File: src/rtl/seq_gen_pkg.sv
// Shared definitions for the serial sequence generator: state codes,
// FSM state type and a counter-width helper.
package seq_gen_pkg;

  localparam logic [1:0] S_IDLE = 2'd0;
  localparam logic [1:0] S_SEND = 2'd1;
  localparam logic [1:0] S_GAP  = 2'd2;
  localparam logic [1:0] S_DONE = 2'd3;

  typedef enum logic [1:0] {
    ST_IDLE = S_IDLE,
    ST_SEND = S_SEND,
    ST_GAP  = S_GAP,
    ST_DONE = S_DONE
  } state_t;

  // ceil(log2(v)), never below 1 so degenerate counters still have a bit
  function automatic int unsigned cnt_w(input int unsigned v);
    int unsigned r;
    r = 32'd0;
    while ((32'd1 << r) < v) begin
      r = r + 32'd1;
    end
    return (r == 32'd0) ? 32'd1 : r;
  endfunction

endpackage

File: src/rtl/seq_gen_if.sv
// Request/serial-output bundle of seq_gen; master issues requests, slave transmits.
interface seq_gen_if #(
  parameter int WIDTH = 8,
  parameter int CNT_W = 4
);
  logic             start;
  logic [WIDTH-1:0] pattern;
  logic [CNT_W-1:0] repeat_cnt;
  logic             abort;
  logic             o;
  logic             o_valid;
  logic             busy;
  logic             done;

  modport master (
    output start, pattern, repeat_cnt, abort,
    input  o, o_valid, busy, done
  );

  modport slave (
    input  start, pattern, repeat_cnt, abort,
    output o, o_valid, busy, done
  );
endinterface

File: src/rtl/seq_gen_shreg.sv
// Parallel-load shift register presenting its MSB; shifts toward the MSB.
module seq_gen_shreg #(
  parameter int WIDTH = 8
) (
  input  logic             clk,
  input  logic             rst_n,
  input  logic             load,
  input  logic             shift,
  input  logic [WIDTH-1:0] d,
  output logic             q_msb
);

  logic [WIDTH-1:0] data_r;

  // load has priority over shift
  always_ff @(posedge clk or negedge rst_n) begin
    if (!rst_n) begin
      data_r <= '0;
    end else if (load) begin
      data_r <= d;
    end else if (shift) begin
      data_r <= {data_r[WIDTH-2:0], 1'b0};
    end else begin
      data_r <= data_r;
    end
  end

  assign q_msb = data_r[WIDTH-1];

endmodule

File: src/rtl/seq_gen.sv
// Serial sequence generator: sends a captured pattern MSB-first, repeat_cnt+1
// times, with optional idle gaps between frames and a done pulse at the end.
module seq_gen
  import seq_gen_pkg::*;
#(
  parameter int   WIDTH      = 8,
  parameter int   CNT_W      = 4,
  parameter int   GAP        = 2,
  parameter logic IDLE_LEVEL = 1'b1
) (
  input  logic       clk,
  input  logic       rst_n,
  seq_gen_if.slave   bus
);

  localparam int BIT_W = cnt_w(WIDTH);
  localparam int GAP_W = cnt_w(GAP + 1);
  localparam logic [BIT_W-1:0] BIT_LAST = BIT_W'(WIDTH - 1);
  localparam logic [GAP_W-1:0] GAP_LOAD = GAP_W'((GAP > 0) ? (GAP - 1) : 0);

  state_t           state_r;
  logic [WIDTH-1:0] hold_r;
  logic [CNT_W-1:0] reps_r;
  logic [BIT_W-1:0] bit_cnt_r;
  logic [GAP_W-1:0] gap_cnt_r;
  logic             o_r;
  logic             o_valid_r;
  logic             busy_r;
  logic             done_r;

  logic             load_s;
  logic             shift_s;
  logic [WIDTH-1:0] ld_data_s;
  logic             sh_msb_s;

  // The MSB goes straight to o on a (re)load, so the shifter holds only the
  // remaining bits and its MSB is always the next bit to send.
  always_comb begin
    load_s  = 1'b0;
    shift_s = 1'b0;
    if (state_r == ST_IDLE) begin
      ld_data_s = {bus.pattern[WIDTH-2:0], 1'b0};
    end else begin
      ld_data_s = {hold_r[WIDTH-2:0], 1'b0};
    end
    if (bus.abort) begin
      load_s  = 1'b0;
      shift_s = 1'b0;
    end else begin
      case (state_r)
        ST_IDLE: load_s = bus.start;
        ST_SEND: begin
          if (bit_cnt_r != '0) begin
            shift_s = 1'b1;
          end else if ((reps_r != '0) && (GAP == 32'sd0)) begin
            load_s = 1'b1;
          end else begin
            shift_s = 1'b0;
          end
        end
        ST_GAP: begin
          if (gap_cnt_r == '0) begin
            load_s = 1'b1;
          end else begin
            load_s = 1'b0;
          end
        end
        default: load_s = 1'b0;
      endcase
    end
  end

  seq_gen_shreg #(.WIDTH(WIDTH)) u_shreg (
    .clk   (clk),
    .rst_n (rst_n),
    .load  (load_s),
    .shift (shift_s),
    .d     (ld_data_s),
    .q_msb (sh_msb_s)
  );

  // FSM with counters and registered outputs
  always_ff @(posedge clk or negedge rst_n) begin
    if (!rst_n) begin
      state_r   <= ST_IDLE;
      hold_r    <= '0;
      reps_r    <= '0;
      bit_cnt_r <= '0;
      gap_cnt_r <= '0;
      o_r       <= IDLE_LEVEL;
      o_valid_r <= 1'b0;
      busy_r    <= 1'b0;
      done_r    <= 1'b0;
    end else if (bus.abort) begin
      state_r   <= ST_IDLE;
      o_r       <= IDLE_LEVEL;
      o_valid_r <= 1'b0;
      busy_r    <= 1'b0;
      done_r    <= 1'b0;
    end else begin
      case (state_r)
        ST_IDLE: begin
          done_r <= 1'b0;
          if (bus.start) begin
            state_r   <= ST_SEND;
            hold_r    <= bus.pattern;
            reps_r    <= bus.repeat_cnt;
            bit_cnt_r <= BIT_LAST;
            o_r       <= bus.pattern[WIDTH-1];
            o_valid_r <= 1'b1;
            busy_r    <= 1'b1;
          end else begin
            o_r       <= IDLE_LEVEL;
            o_valid_r <= 1'b0;
            busy_r    <= 1'b0;
          end
        end
        ST_SEND: begin
          if (bit_cnt_r != '0) begin
            o_r       <= sh_msb_s;
            bit_cnt_r <= bit_cnt_r - BIT_W'(1);
          end else if (reps_r == '0) begin
            state_r   <= ST_DONE;
            o_r       <= IDLE_LEVEL;
            o_valid_r <= 1'b0;
            busy_r    <= 1'b0;
            done_r    <= 1'b1;
          end else if (GAP > 32'sd0) begin
            state_r   <= ST_GAP;
            o_r       <= IDLE_LEVEL;
            o_valid_r <= 1'b0;
            gap_cnt_r <= GAP_LOAD;
            reps_r    <= reps_r - CNT_W'(1);
          end else begin
            o_r       <= hold_r[WIDTH-1];
            bit_cnt_r <= BIT_LAST;
            reps_r    <= reps_r - CNT_W'(1);
          end
        end
        ST_GAP: begin
          if (gap_cnt_r == '0) begin
            state_r   <= ST_SEND;
            o_r       <= hold_r[WIDTH-1];
            o_valid_r <= 1'b1;
            bit_cnt_r <= BIT_LAST;
          end else begin
            gap_cnt_r <= gap_cnt_r - GAP_W'(1);
          end
        end
        ST_DONE: begin
          state_r <= ST_IDLE;
          done_r  <= 1'b0;
        end
        default: begin
          state_r   <= ST_IDLE;
          o_r       <= IDLE_LEVEL;
          o_valid_r <= 1'b0;
          busy_r    <= 1'b0;
          done_r    <= 1'b0;
        end
      endcase
    end
  end

  assign bus.o       = o_r;
  assign bus.o_valid = o_valid_r;
  assign bus.busy    = busy_r;
  assign bus.done    = done_r;

endmodule

File: src/flat_wrapper.sv
// flat-port wrapper written by rule: the top's interface ports become plain ports
module seq_gen_flat import seq_gen_pkg::*;
#(
  parameter int   WIDTH      = 8,
  parameter int   CNT_W      = 4,
  parameter int   GAP        = 2,
  parameter logic IDLE_LEVEL = 1'b1
)
  (clk, rst_n, bus_start, bus_pattern, bus_repeat_cnt, bus_abort, bus_o, bus_o_valid, bus_busy, bus_done);
  seq_gen_if #(.WIDTH(WIDTH), .CNT_W(CNT_W)) bus_i ();
  input  logic clk;
  input  logic rst_n;
  input wire logic [$bits(bus_i.start)-1:0] bus_start;
  input wire logic [$bits(bus_i.pattern)-1:0] bus_pattern;
  input wire logic [$bits(bus_i.repeat_cnt)-1:0] bus_repeat_cnt;
  input wire logic [$bits(bus_i.abort)-1:0] bus_abort;
  output wire logic [$bits(bus_i.o)-1:0] bus_o;
  output wire logic [$bits(bus_i.o_valid)-1:0] bus_o_valid;
  output wire logic [$bits(bus_i.busy)-1:0] bus_busy;
  output wire logic [$bits(bus_i.done)-1:0] bus_done;
  assign bus_i.start = bus_start;
  assign bus_i.pattern = bus_pattern;
  assign bus_i.repeat_cnt = bus_repeat_cnt;
  assign bus_i.abort = bus_abort;
  assign bus_o = bus_i.o;
  assign bus_o_valid = bus_i.o_valid;
  assign bus_busy = bus_i.busy;
  assign bus_done = bus_i.done;
  seq_gen #(.WIDTH(WIDTH), .CNT_W(CNT_W), .GAP(GAP), .IDLE_LEVEL(IDLE_LEVEL)) u_core (.clk(clk), .rst_n(rst_n), .bus(bus_i));
endmodule
File: config.mk
export PLATFORM = asap7
export DESIGN_NAME = seq_gen_flat
export DESIGN_NICKNAME = d
export VERILOG_FILES = /design/src/rtl/seq_gen_pkg.sv /design/src/rtl/seq_gen_if.sv /design/src/rtl/seq_gen_shreg.sv /design/src/rtl/seq_gen.sv /design/src/flat_wrapper.sv
export SDC_FILE = /design/constraint.sdc
export NUM_CORES = 1
export LEC_CHECK = 0
export BUFFER_PORTS_ARGS = -buffer_cell BUFx2_ASAP7_75t_R
export CAP_MARGIN = 20
export CORE_ASPECT_RATIO = 0.75
export CORE_MARGIN = 2.5
export CORE_UTILIZATION = 53
export CORNER = BC
export DETAILED_ROUTE_END_ITERATION = 8
export PLACE_DENSITY = 0.78
export RECOVER_POWER = 50
export SYNTH_ARGS = -nofsm -noshare
export SYNTH_HDL_FRONTEND = slang
export SYNTH_HIERARCHICAL = 1
export SYNTH_MINIMUM_KEEP_SIZE = 0
export SYNTH_SLANG_ARGS = --single-unit
File: constraint.sdc
# times in ps, capacitances in fF
create_clock -name clk -period 320 [get_ports clk]
set_clock_uncertainty 10 [all_clocks]
set_input_delay 32 -clock clk [delete_from_list [all_inputs] [get_ports clk]]
set_output_delay 32 -clock clk [all_outputs]
set_load 5 [all_outputs]
Word-level counts from Yosys, hierarchy flattened
Index checks and enable logic that the tools add are counted.
{"block": "word_totals", "reg_bits": 31, "latch_bits": 0, "mem_bits_rw": 0, "mem_bits_ro": 0, "out_inout_bits": 4, "elab_cells": 93, "memories": 0}
{"block": "op_classes", "add_sub_neg": 3, "n_mul": 0, "div": 0, "magnitude_cmp": 0, "eq_ne": 13, "shifts": 0, "n_mux": 45, "bitwise_logic": 1, "n_reduce_logical": 21}
{"cell": "two-way mux 8 bit", "count": 3}
{"cell": "two-way mux 1 bit", "count": 20}
{"cell": "AND reduction 3 bit", "count": 5}
{"cell": "AND reduction 5 bit", "count": 3}
{"cell": "two-way mux 2 bit", "count": 7}
{"cell": "two-way mux 4 bit", "count": 3}
{"cell": "nonzero test 3 bit", "count": 4}
{"cell": "two-way mux 3 bit", "count": 3}
{"cell": "one-hot mux 3 bit (3 select lines)", "count": 1}
{"cell": "inequality test 2 bit (second input constant)", "count": 4}
{"cell": "one-hot mux 2 bit (4 select lines)", "count": 1}
{"cell": "one-hot mux 4 bit (2 select lines)", "count": 1}
{"cell": "inequality test 3 x 2 -> 1 bit (second input constant)", "count": 2}
{"cell": "inequality test 3 bit (second input constant)", "count": 2}
{"cell": "one-hot mux 1 bit (2 select lines)", "count": 3}
{"cell": "one-hot mux 1 bit (3 select lines)", "count": 2}
{"cell": "nonzero test 2 bit", "count": 3}
{"cell": "== test 2 bit (second input constant)", "count": 2}
{"cell": "logical NOT 2 bit", "count": 2}
{"cell": "logical NOT 4 bit", "count": 1}
{"cell": "inequality test 2 x 1 -> 1 bit (second input constant)", "count": 2}
{"cell": "one-hot mux 2 bit (2 select lines)", "count": 1}
{"cell": "nonzero test 4 bit", "count": 1}
{"cell": "subtractor 4 x 1 -> 4 bit (second input constant)", "count": 1}
{"cell": "other kinds (6)", "count": 6}

Longest topological paths before layout
Gate-level depths: netlist of the first run.
{"block": "depth", "depth_word": 6, "mapped_depth": 9, "ltp_nobuf": 7}

Hierarchy
Netlist of the first run, hierarchy kept.
{"mod": "seq_gen", "instances": 1, "cells_per_inst": 161, "area_per_inst_um2": 21.301, "seq_area_each_um2": 8.719}
{"mod": "seq_gen_shreg", "instances": 1, "cells_per_inst": 42, "area_per_inst_um2": 6.226, "seq_area_each_um2": 3.033}

Worst setup path before layout of the first run
No wires, ideal clock.
{"block": "synth_timing", "path_kind": "register -> register", "from": "register u_core.state_r[1]", "to": "register u_core.u_shreg.data_r[3]", "setup_time_ps": 5.5, "arrival_time_ps": 213.5, "t_required_ps": 304.5, "slack_ps": 91.0, "path_stages_with_launch": 9, "path_buffers": 2, "synth_period_minus_slack_ps": 229.0, "cell_sequence": "DFFASRHQNx1 -> BUFx6f -> BUFx2 -> OA21x2 -> OR3x1 -> INVx1 -> INVx8 -> OA211x2 -> AO21x2"}
{"block": "synth_via", "elab_chain_len": 4}
{"element": "start: declaration", "line": "seq_gen.sv:21", "rtl": "state_t state_r;"}
{"element": "start signal: assignment", "line": "seq_gen.sv:85", "rtl": "state_r <= ST_IDLE;"}
{"element": "start signal: assignment", "line": "seq_gen.sv:95", "rtl": "state_r <= ST_IDLE;"}
{"element": "start signal: assignment", "line": "seq_gen.sv:105", "rtl": "state_r <= ST_SEND;"}
{"element": "== test 2 bit or logical NOT 2 bit (tied branches)", "line": "seq_gen.sv:50", "rtl": "case (state_r)"}
{"element": "one-hot mux 1 bit (2 select lines) (*)", "line": "seq_gen.sv:50"}
{"element": "two-way mux 1 bit (*)", "line": "seq_gen.sv:46", "rtl": "if (bus.abort) begin"}
{"element": "net u_core.load_s", "line": "seq_gen.sv:31", "rtl": "logic load_s;"}
{"element": "two-way mux 8 bit or nonzero test 2 bit (tied branches)"}
{"element": "end signal: assignment", "line": "seq_gen_shreg.sv:22", "rtl": "data_r <= {data_r[WIDTH-2:0], 1'b0};"}
{"element": "end signal: assignment", "line": "seq_gen_shreg.sv:24", "rtl": "data_r <= data_r;"}
{"element": "end: declaration", "line": "seq_gen_shreg.sv:13", "rtl": "logic [WIDTH-1:0] data_r;"}
The timed path passes the listed nets; every way through them passes the cells marked *.
A chain may end at the register's enable or synchronous reset.

Final worst setup path of the first run
{"block": "layout_timing", "from": "register u_core.state_r[0]", "to": "register u_core.u_shreg.data_r[3]"}
Same word-level chain as after synthesis.

==> flow_metrics.env, run 1 <==
export IMPL_status="complete, no violations"
export IMPL_hpwl_um=373
export IMPL_hp_class="input pin to flip-flop"
export IMPL_gp_congestion=0.583
export IMPL_seq_power_share_pct=44.0
export IMPL_slew_headroom_pct=63.9
export IMPL_dieArea_um2=150
export IMPL_core_um2=49.1
export IMPL_postCtsSetupBuffers=0
export IMPL_drive_above_1_share_pct=27.7
export IMPL_syn2layout_area_growth_pct=15.3
export IMPL_numClockSinks=31
export IMPL_syn_mean_instance_area_um2=0.136
export IMPL_clock_fmax_mhz=4290
export IMPL_num_vias=2061
export IMPL_fin_nets=275
export IMPL_yosysWarningCount=34
export IMPL_root_buffer="BUFx2"
export IMPL_cts_clk_slew_worst_paths_ps=22
export IMPL_critPathMaxStageDelay_ps=65
export IMPL_powerDensity_nw_per_um2=13200
export IMPL_netlist_instances=203
export IMPL_hold_viol_final=0
export IMPL_ys_types=30
export IMPL_dieWidth_um=13.3
export IMPL_ios=20
export IMPL_syn_area_um2=27.5
export IMPL_htreeDepth=2
export IMPL_clk_latency_ps=38
export IMPL_p_int_w=0.000279
export IMPL_irDropWorstVdd_mv=4.16
export IMPL_io_buffers=19
export IMPL_yosys_top_cells_count="DFFASRHQNx1 (31), AO21x1 (28), INVx1 (26)"
export IMPL_avgViaCountPerCell=6.78
export IMPL_max_cap_violations=0
export IMPL_worst_path_max_fanout=11
export IMPL_post_drt_wl_per_cell_um=1.70
export IMPL_grt_overflow_total=0
export IMPL_drt_iter0_markers=58
export IMPL_cts_made_buffers=5
export IMPL_grt_pass1_vias=1771
export IMPL_clkPwrFrac_pct=26.2
export IMPL_p_leak_nw=15.0
export IMPL_p_sw_share_pct=33.2
export IMPL_startpoint_type="flip-flop"
export IMPL_power_switching_w=0.000139
export IMPL_path_cells="INVx1 -> BUFx3 -> OR3x1 -> INVx1 -> INVx8 -> OA211x2 -> AO21x2"
export IMPL_cpLargestDelayFamily="buffers and inverters"
export IMPL_critPathRequiredTime_ps=344
export IMPL_grt_pass1_wl_um=840
export IMPL_critPathBufInv=4
export IMPL_worst_ep_arrival_time_ps=257
export IMPL_synthArstFlopShare_pct=100
export IMPL_remaining_drc_errors=0
export IMPL_p_comb_share_pct=29.8
export IMPL_min_period_ps=233
export IMPL_synth_top_cell_by_area="DFFASRHQNx1"
export IMPL_ant_nets=0
export IMPL_setup_viol=0
export IMPL_yosysMostFrequentCell="DFFASRHQNx1"
export IMPL_routed_wl_um=516
export IMPL_grtUsageTotal_pct=4.27
export IMPL_path_class="flip-flop to flip-flop"
export IMPL_cts_tree="built"
export IMPL_rsz0062_at_grt="no"
export IMPL_synth_seq_area_share_pct=42.7
export IMPL_drv_slew=0
export IMPL_drt_pass1_iter_count=2
export IMPL_fin_setup_tns_ps=0
export IMPL_holdWs_ps=1.59
export IMPL_synth_top_area_share_pct=42.7
export IMPL_cpMostUsedCell="INVx1"
export IMPL_cpMaxStageDelayCell="DFFASRHQNx1"
export IMPL_tightest_slew_ps=115
export IMPL_row_count=22
export IMPL_initial_core_util_pct=56.1
export IMPL_clock_path_buffers=2
export IMPL_min_period_over_period_pct=72.8
export IMPL_yosys_register_bits=31
export IMPL_die_y_um=11.2
export IMPL_yosys_top_cells_area="DFFASRHQNx1 (43%), AO21x1 (8.9%), NOR2x1 (6.7%)"
export IMPL_grt_max_degree=32
export IMPL_n_antenna_cell=0
export IMPL_critPathCaptureType="flip-flop"
export IMPL_synth_top_flop_cell="DFFASRHQNx1"
export IMPL_cts_resized=0
-- area by class of cell --
class | instances | area, um2
Tap cell | 44 | 1.28
Sequential cell | 31 | 11.8
Clock inverter | 1 | 0.0729
Clock buffer | 7 | 0.773
Multi-Input combinational cell | 131 | 12.9
Tie cell | 32 | 1.40
Inverter | 27 | 1.28
Timing Repair Buffer | 31 | 2.30
Fill cell | 279 | 17.3
-- what timing repair did --
item	4_1_cts	5_1_grt
setup endpoints to repair	0	0
endpoints found under the hold margin	14	0
hold buffers	9	0
-- flip-flops by register name, indices dropped and copies added, names as in the netlist --
| signal | flops |
|---|---|
| u_core/bit_cnt_r | 3 |
| u_core/bus.busy | 1 |
| u_core/bus.done | 1 |
| u_core/bus.o | 1 |
| u_core/bus.o_valid | 1 |
| u_core/gap_cnt_r | 2 |
| u_core/hold_r | 8 |
| u_core/reps_r | 4 |
| u_core/state_r | 2 |
| u_core/u_shreg/data_r | 8 |
-- cells by family after synthesis --
kind of cell	after synthesis	share of synthesized area (%)
flip-flops	31	42.7
other	3	0.477
AND/OR/NAND/NOR	66	22.0
AO/OA/AOI/OAI	65	24.8
buffers and inverters	38	10.1
-- final timing paths --
kind	cells past startpoint	slack [ps]	startpoint	endpoint
hold reg to reg	1	35	u_core/bit_cnt_r[2]$_DFFE_PN0P_	u_core/bit_cnt_r[2]$_DFFE_PN0P_
max in group asynchronous	2	242	rst_n	u_core/bus.o$_DFFE_PN1P_
min in group asynchronous	2	10	rst_n	u_core/u_shreg/data_r[3]$_DFFE_PN0P_
setup reg to reg	7	87	u_core/state_r[0]$_DFFE_PN0P_	u_core/u_shreg/data_r[3]$_DFFE_PN0P_
setup / recovery	7	87	u_core/state_r[0]$_DFFE_PN0P_	u_core/u_shreg/data_r[3]$_DFFE_PN0P_
hold / removal	2	2	bus_abort	u_core/state_r[1]$_DFFE_PN0P_
-- layout by cell type, fill, tap and decap left out, types with 2 or more instances in the layout --
cell / n
BUFx2: 33
DFFASRHQNx1: 31
TIEHIx1: 31
AO21x1: 28
INVx1: 26
NOR2x1: 21
NAND2x1: 13
AND3x1: 11
OA21x2: 11
OA211x2: 11
OR3x1: 9
AND4x1: 3
AO22x1: 3
OR5x1: 3
AO21x2: 3
BUFx3: 3
AND2x2: 2
AOI21x1: 2
OA22x2: 2
OAI21x1: 2
OAI22x1: 2
-- per-layer routing --
| layer | track usage (%) | up-vias | wire, um | share of wire, % |
|---|---|---|---|---|
| M4 | 2.02 | 19 | 66 | 13 |
| M3 | 7.01 | 150 | 219 | 42 |
| M7 | 0 | - | 0 | 0 |
| M6 | 0 | 0 | 0 | 0 |
| M2 | 10.2 | 1123 | 205 | 40 |
| M5 | 1.82 | 0 | 25 | 4.8 |
| M1 | - | 769 | - | - |
-- power by group through the flow --
stage / sequential, W / combinational [W] / clock [W]
after floorplan: 0.000183 / 0.000111 / 0
after global placement: 0.000187 / 0.000121 / 0
after detailed placement: 0.000187 / 0.000121 / 0
after CTS: 0.000184 / 0.000124 / 0.000111
after global routing: 0.000186 / 0.000130 / 0.000114
final: 0.000184 / 0.000125 / 0.000110
-- through the flow --
| step | cell area [um2] | instances | power (W) | util, % | worst slack [ps] |
|---|---|---|---|---|---|
| 2_1_floorplan | 28.8 | 232 | 0.000294 | - | 91.0 |
| 3_3_place_gp | 30.2 | 287 | 0.000308 | 61.6 | 95.5 |
| 3_5_place_dp | 30.2 | 287 | 0.000309 | 61.6 | 92.4 |
| 4_1_cts | 31.7 | 304 | 0.000419 | 64.7 | 88.4 |
| 5_1_grt | 31.7 | 304 | 0.000431 | 64.7 | 80.9 |
| 6_report | 31.7 | 304 | 0.000418 | 64.7 | 87.1 |
No activity file was read; power rests on OpenSTA's default activity.
==> run 2, diff against run 1 <==
Settings changed: PLACE_DENSITY 0.78 to 0.81.
Clock period 320 ps to 200 ps, I/O delays scaled along.
==> flow_metrics.env, run 2 (synthesis gave the netlist of run 1 again) <==
export IMPL_status="complete, no violations"
export IMPL_root_buffer="BUFx2"
export IMPL_n_antenna_cell=0
export IMPL_die_y_um=11.2
export IMPL_min_period_ps=196
export IMPL_grt_overflow_total=0
export IMPL_min_period_over_period_pct=98.1
export IMPL_drive_above_1_share_pct=35.3
export IMPL_gp_congestion=0.588
export IMPL_dieArea_um2=150
export IMPL_worst_ep_arrival_time_ps=220
export IMPL_crit_path_end="u_core/u_shreg/data_r[7]$_DFFE_PN0P_"
export IMPL_reg2regPathDepth=8
export IMPL_cpMostUsedCell="BUFx6f"
export IMPL_worstSetupStartpoint="u_core/state_r[1]$_DFFE_PN0P_"
export IMPL_dieWidth_um=13.3
export IMPL_powerDensity_nw_per_um2=19700
export IMPL_grt_pass1_wl_um=846
export IMPL_avgViaCountPerCell=6.45
export IMPL_multi_input_area_um2=12.9
export IMPL_irDropWorstVdd_mv=6.30
export IMPL_grt_max_degree=29
export IMPL_startpoint_type="flip-flop"
export IMPL_remaining_drc_errors=0
export IMPL_ios=20
export IMPL_tightest_slew_ps=92.9
export IMPL_post_drt_wl_per_cell_um=1.63
export IMPL_critPathCaptureType="flip-flop"
export IMPL_path_cells="BUFx6f -> INVx5 -> OR3x2 -> NOR2x1 -> BUFx6f -> NAND2x1 -> OA211x2 -> AO21x1"
export IMPL_slew_headroom_pct=71.0
export IMPL_hpwl_um=391
export IMPL_drt_iter0_markers=67
export IMPL_routed_wl_um=537
export IMPL_rsz0062_at_grt="no"
export IMPL_htreeDepth=2
export IMPL_cts_clk_slew_worst_paths_ps=22
export IMPL_place_ws_ps=5.43
export IMPL_ant_nets=0
export IMPL_path_class="flip-flop to flip-flop"
export IMPL_worstReg2RegEnd="u_core/u_shreg/data_r[7]$_DFFE_PN0P_"
export IMPL_total_power_w=0.000670
export IMPL_grt_pass1_vias=1857
export IMPL_setup_viol=0
export IMPL_r2r_start="u_core/state_r[1]$_DFFE_PN0P_"
export IMPL_grtUsageTotal_pct=4.33
export IMPL_p_leak_nw=17.4
export IMPL_final_cell_mix="BUFx2 (49), DFFASRHQNx1 (31), TIEHIx1 (31), AO21x1 (28), INVx1 (24)"
export IMPL_fill_cells=252
export IMPL_max_cap_violations=0
export IMPL_core_um2=49.1
export IMPL_cts_made_buffers=5
export IMPL_fin_nets=301
export IMPL_hp_class="input pin to async pin"
export IMPL_initial_core_util_pct=56.1
export IMPL_hold_viol_final=0
export IMPL_mostFrequentLayoutCell="BUFx2"
export IMPL_num_vias=2127
export IMPL_critPathRequiredTime_ps=223
export IMPL_io_buffers=19
export IMPL_clock_fmax_mhz=5100
export IMPL_r2r_slack_ps=4
export IMPL_largest_registers="u_core/hold_r x8, u_core/u_shreg/data_r x8, u_core/reps_r x4"
export IMPL_drv_slew=0
export IMPL_numClockSinks=31
export IMPL_cpMaxStageDelayCell="DFFASRHQNx1"
export IMPL_critPathMaxStageDelay_ps=48
export IMPL_setup_ws_ps=3.76
export IMPL_clock_path_buffers=2
export IMPL_syn2layout_area_growth_pct=23.8
export IMPL_clk_latency_ps=38
export IMPL_worst_path_max_fanout=15
export IMPL_row_count=22
export IMPL_drt_pass1_iter_count=2
export IMPL_final_seq_area_um2=11.8
export IMPL_cts_tree="built"
[run 2: changes by cell type in the layout (fill, tap and decap cells not counted), moves of 2 or more]
cell	delta
BUFx2	+16
BUFx3	+8
BUFx6f	+4
INVx1	-2
[run 2: repair_timing]
item	CTS	global route
hold endpoints to repair	50	0
endpoints found under the setup margin	0	11
gates resized for setup	0	3
hold buffers	23	0
setup buffers	0	2
[run 2: layout make-up]
| cell class | count | share of cell area, % |
|---|---|---|
| multi-input combinational | 131 | 37.9 |
| sequential | 31 | 34.5 |
| timing repair buffer | 57 | 13.5 |
| tie | 32 | 4.11 |
| inverter | 27 | 4.02 |
| tap | 44 | 3.77 |
| clock buffer | 8 | 2.18 |
[run 2: worst min path at each step]
stage	start	endpoint	slack, ps	cells after the start
floorplan	rst_n	u_core/bus.o$_DFFE_PN1P_	-16	0
global placement	bus_pattern[7]	u_core/hold_r[7]$_DFFE_PN0P_	26	2
detailed placement	bus_pattern[5]	u_core/hold_r[5]$_DFFE_PN0P_	26	2
CTS	bus_pattern[7]	u_core/hold_r[7]$_DFFE_PN0P_	7	4
global route	bus_pattern[7]	u_core/hold_r[7]$_DFFE_PN0P_	6	4
finish	rst_n	u_core/u_shreg/data_r[1]$_DFFE_PN0P_	6	3
[run 2: layer usage]
metal | track usage (%) | vias up | routed length, um
M7 | 0 | - | 0
M6 | 0 | 2 | 0
M5 | 1.93 | 2 | 31
M4 | 2.05 | 24 | 66
M3 | 7.44 | 139 | 238
M2 | 9.87 | 1139 | 200
M1 | - | 821 | -
[run 2: metrics by stage]
| step | util, % | cell area [um2] | TNS [ps] | instances | hold WS [ps] |
|---|---|---|---|---|---|
| 2_1_floorplan | - | 29.1 | -2.86 | 232 | -15.8 |
| 3_3_place_gp | 64.0 | 31.4 | 0 | 297 | 26.0 |
| 3_5_place_dp | 64.0 | 31.4 | 0 | 297 | 26.4 |
| 4_1_cts | 68.9 | 33.8 | 0 | 328 | 7.20 |
| 5_1_grt | 69.4 | 34.1 | 0 | 330 | 6.14 |
| 6_report | 69.4 | 34.1 | 0 | 330 | 5.64 |
[run 2: critical path, delay by kind of cell, from the launching register on]
family,cells,cell delay [ps]
AOI/OAI and AO/OA,2,43
buffers and inverters,3,44
and+or+nand+nor,3,43
DFF,1,48
[run 2: where the power goes]
group / internal (W) / leakage, nW / switching [W]
sequential: 0.000251 / 3.58 / 0.0000387
combinational: 0.000117 / 13.3 / 0.000104
clock: 0.0000798 / 0.533 / 0.0000790
==> run 3, diff against run 2 <==
Settings changed: CELL_PAD_IN_SITES_DETAIL_PLACEMENT set to 2, CELL_PAD_IN_SITES_GLOBAL_PLACEMENT set to 2, CORE_UTILIZATION 53 to 36, PLACE_DENSITY 0.81 to 0.82.
==> flow_metrics.env, run 3 (synthesis gave the netlist of run 1 again) <==
export IMPL_worstSetupStartpoint="u_core/state_r[1]$_DFFE_PN0P_"
export IMPL_root_buffer="BUFx2"
export IMPL_worst_ep_arrival_time_ps=216
export IMPL_cpLargestDelayFamily="flip-flops"
export IMPL_cpMostUsedCell="BUFx6f"
export IMPL_max_cap_violations=0
export IMPL_dieWidth_um=15.1
export IMPL_wirelength_m2_um=282
export IMPL_critPathCaptureType="flip-flop"
export IMPL_startpoint_type="flip-flop"
export IMPL_grtUsageTotal_pct=4.39
export IMPL_critPathBufInv=3
export IMPL_setup_viol=0
export IMPL_remaining_drc_errors=0
export IMPL_num_vias=2149
export IMPL_cts_clk_slew_worst_paths_ps=23
export IMPL_worst_path_max_fanout=15
export IMPL_grt_max_degree=22
export IMPL_io_buffers=19
export IMPL_hold_viol_final=0
export IMPL_drv_slew=0
export IMPL_critPathRequiredTime_ps=223
export IMPL_core_um2=73.2
export IMPL_min_period_ps=192
export IMPL_r2r_start="u_core/state_r[1]$_DFFE_PN0P_"
export IMPL_total_power_w=0.000687
export IMPL_path_cells="BUFx6f -> INVx5 -> OR3x2 -> NOR2x1 -> BUFx6f -> NAND2x1 -> OA211x2 -> AO21x1"
export IMPL_die_y_um=12.6
export IMPL_initial_core_util_pct=37.6
export IMPL_gp_congestion=0.519
export IMPL_clock_path_buffers=2
export IMPL_numClockSinks=31
export IMPL_ant_nets=0
export IMPL_p_leak_nw=17.6
export IMPL_fill_cells=505
export IMPL_fin_setup_tns_ps=0
export IMPL_drive_above_1_share_pct=36.0
export IMPL_status="complete, no violations"
export IMPL_hp_class="input pin to flip-flop"
export IMPL_path_class="flip-flop to flip-flop"
export IMPL_slew_headroom_pct=76.8
export IMPL_irDropWorstVdd_mv=4.19
export IMPL_avgViaCountPerCell=6.27
export IMPL_largest_registers="u_core/hold_r x8, u_core/u_shreg/data_r x8, u_core/reps_r x4"
export IMPL_htreeDepth=2
export IMPL_hpwl_um=494
export IMPL_min_from="bus_pattern[7]"
export IMPL_n_antenna_cell=0
export IMPL_wl_m3_um=318
export IMPL_critPathMaxStageDelay_ps=45
export IMPL_final_cell_mix="BUFx2 (50), DFFASRHQNx1 (31), TIEHIx1 (31), AO21x1 (28), INVx1 (24)"
export IMPL_routed_wl_um=667
export IMPL_grt_pass1_vias=2142
export IMPL_dieArea_um2=190
export IMPL_mostFrequentLayoutCell="BUFx2"
export IMPL_tightest_slew_ps=74.1
export IMPL_wl_m4_um=45
export IMPL_syn2layout_area_growth_pct=26.0
export IMPL_grt_overflow_total=0
export IMPL_fin_nets=305
export IMPL_ios=20
export IMPL_post_drt_wl_per_cell_um=1.94
export IMPL_min_period_over_period_pct=96.2
export IMPL_cpMaxStageDelayCell="DFFASRHQNx1"
export IMPL_clock_fmax_mhz=5200
export IMPL_clk_latency_ps=37
export IMPL_drt_pass1_iter_count=2
export IMPL_cts_made_buffers=5
export IMPL_rsz0062_at_grt="no"
export IMPL_grt_pass1_wl_mm=1.09
export IMPL_cts_tree="built"
export IMPL_row_count=27
export IMPL_powerDensity_nw_per_um2=19800
export IMPL_drt_iter0_markers=31
-- run 3: changes by cell type in the layout (fill, tap and decap cells not counted) --
cell / before / now
AND2x6: 1 / 0
BUFx2: 49 / 50
BUFx3: 11 / 12
AND2x4: 0 / 1
BUFx8: 0 / 1
-- run 3: area by class of cell --
type,count,area [um2],share of cell area (%)
multi-input cells,131,12.9,37.2
flip-flops and latches,31,11.8,33.9
repair buffers,61,4.91,14.2
well taps,54,1.57,4.54
tie cells,32,1.40,4.04
inverters,27,1.37,3.95
clock buffers,7,0.773,2.23
-- run 3: worst reg2reg max path, stage delays in order (launching register included) --
cell	delay, ps
DFFASRHQNx1	45
BUFx6f	17
INVx5	8
OR3x2	27
NOR2x1	10
BUFx6f	18
NAND2x1	12
OA211x2	27
AO21x1	16
-- run 3: what timing repair did --
item | in CTS | in global routing
setup buffers | 1 | 0
endpoints found under the hold margin | 40 | 0
resized for setup | 0 | 0
hold buffers | 25 | 0
setup endpoints to repair | 2 | 0
-- run 3: path summary, 6_finish.rpt --
kind                       slack, ps                                   end  depth (start not counted)
min                                9          u_core/hold_r[7]$_DFFE_PN0P_                          4
max reg2reg                        8  u_core/u_shreg/data_r[7]$_DFFE_PN0P_                          8
min reg2reg                       34       u_core/bit_cnt_r[2]$_DFFE_PN0P_                          1
max in group asynchronous        132       u_core/gap_cnt_r[1]$_DFFE_PN0P_                          5
max                                8  u_core/u_shreg/data_r[7]$_DFFE_PN0P_                          8
min in group asynchronous         13              u_core/bus.o$_DFFE_PN1P_                          5
-- run 3: report_power, final --
part / internal [W] / switching [W]
Sequential: 0.000251 / 0.0000400
Combinational: 0.000119 / 0.000107
Clock: 0.0000896 / 0.0000797
-- run 3: per-layer routing --
layer / up-vias / GRT usage (%) / part of all wire [%]
M7: - / 0 / 0
M3: 82 / 8.53 / 48
M2: 1216 / 9.81 / 42
M6: 0 / 0 / 0
M5: 0 / 1.21 / 3.1
M4: 23 / 1.75 / 6.7
M1: 828 / - / -
-- run 3: stage by stage --
stage	instance area (um2)	cells	util (%)	setup WS, ps	hold WS (ps)
CTS	34.7	343	47.4	9.42	7.67
finish	34.7	343	47.4	7.63	8.55
detailed placement	31.9	310	43.6	1.97	23.8
floorplan	29.1	232	-	-1.43	-15.8
global placement	31.9	310	43.6	5.06	24.0
global route	34.7	343	47.4	3.26	8.05
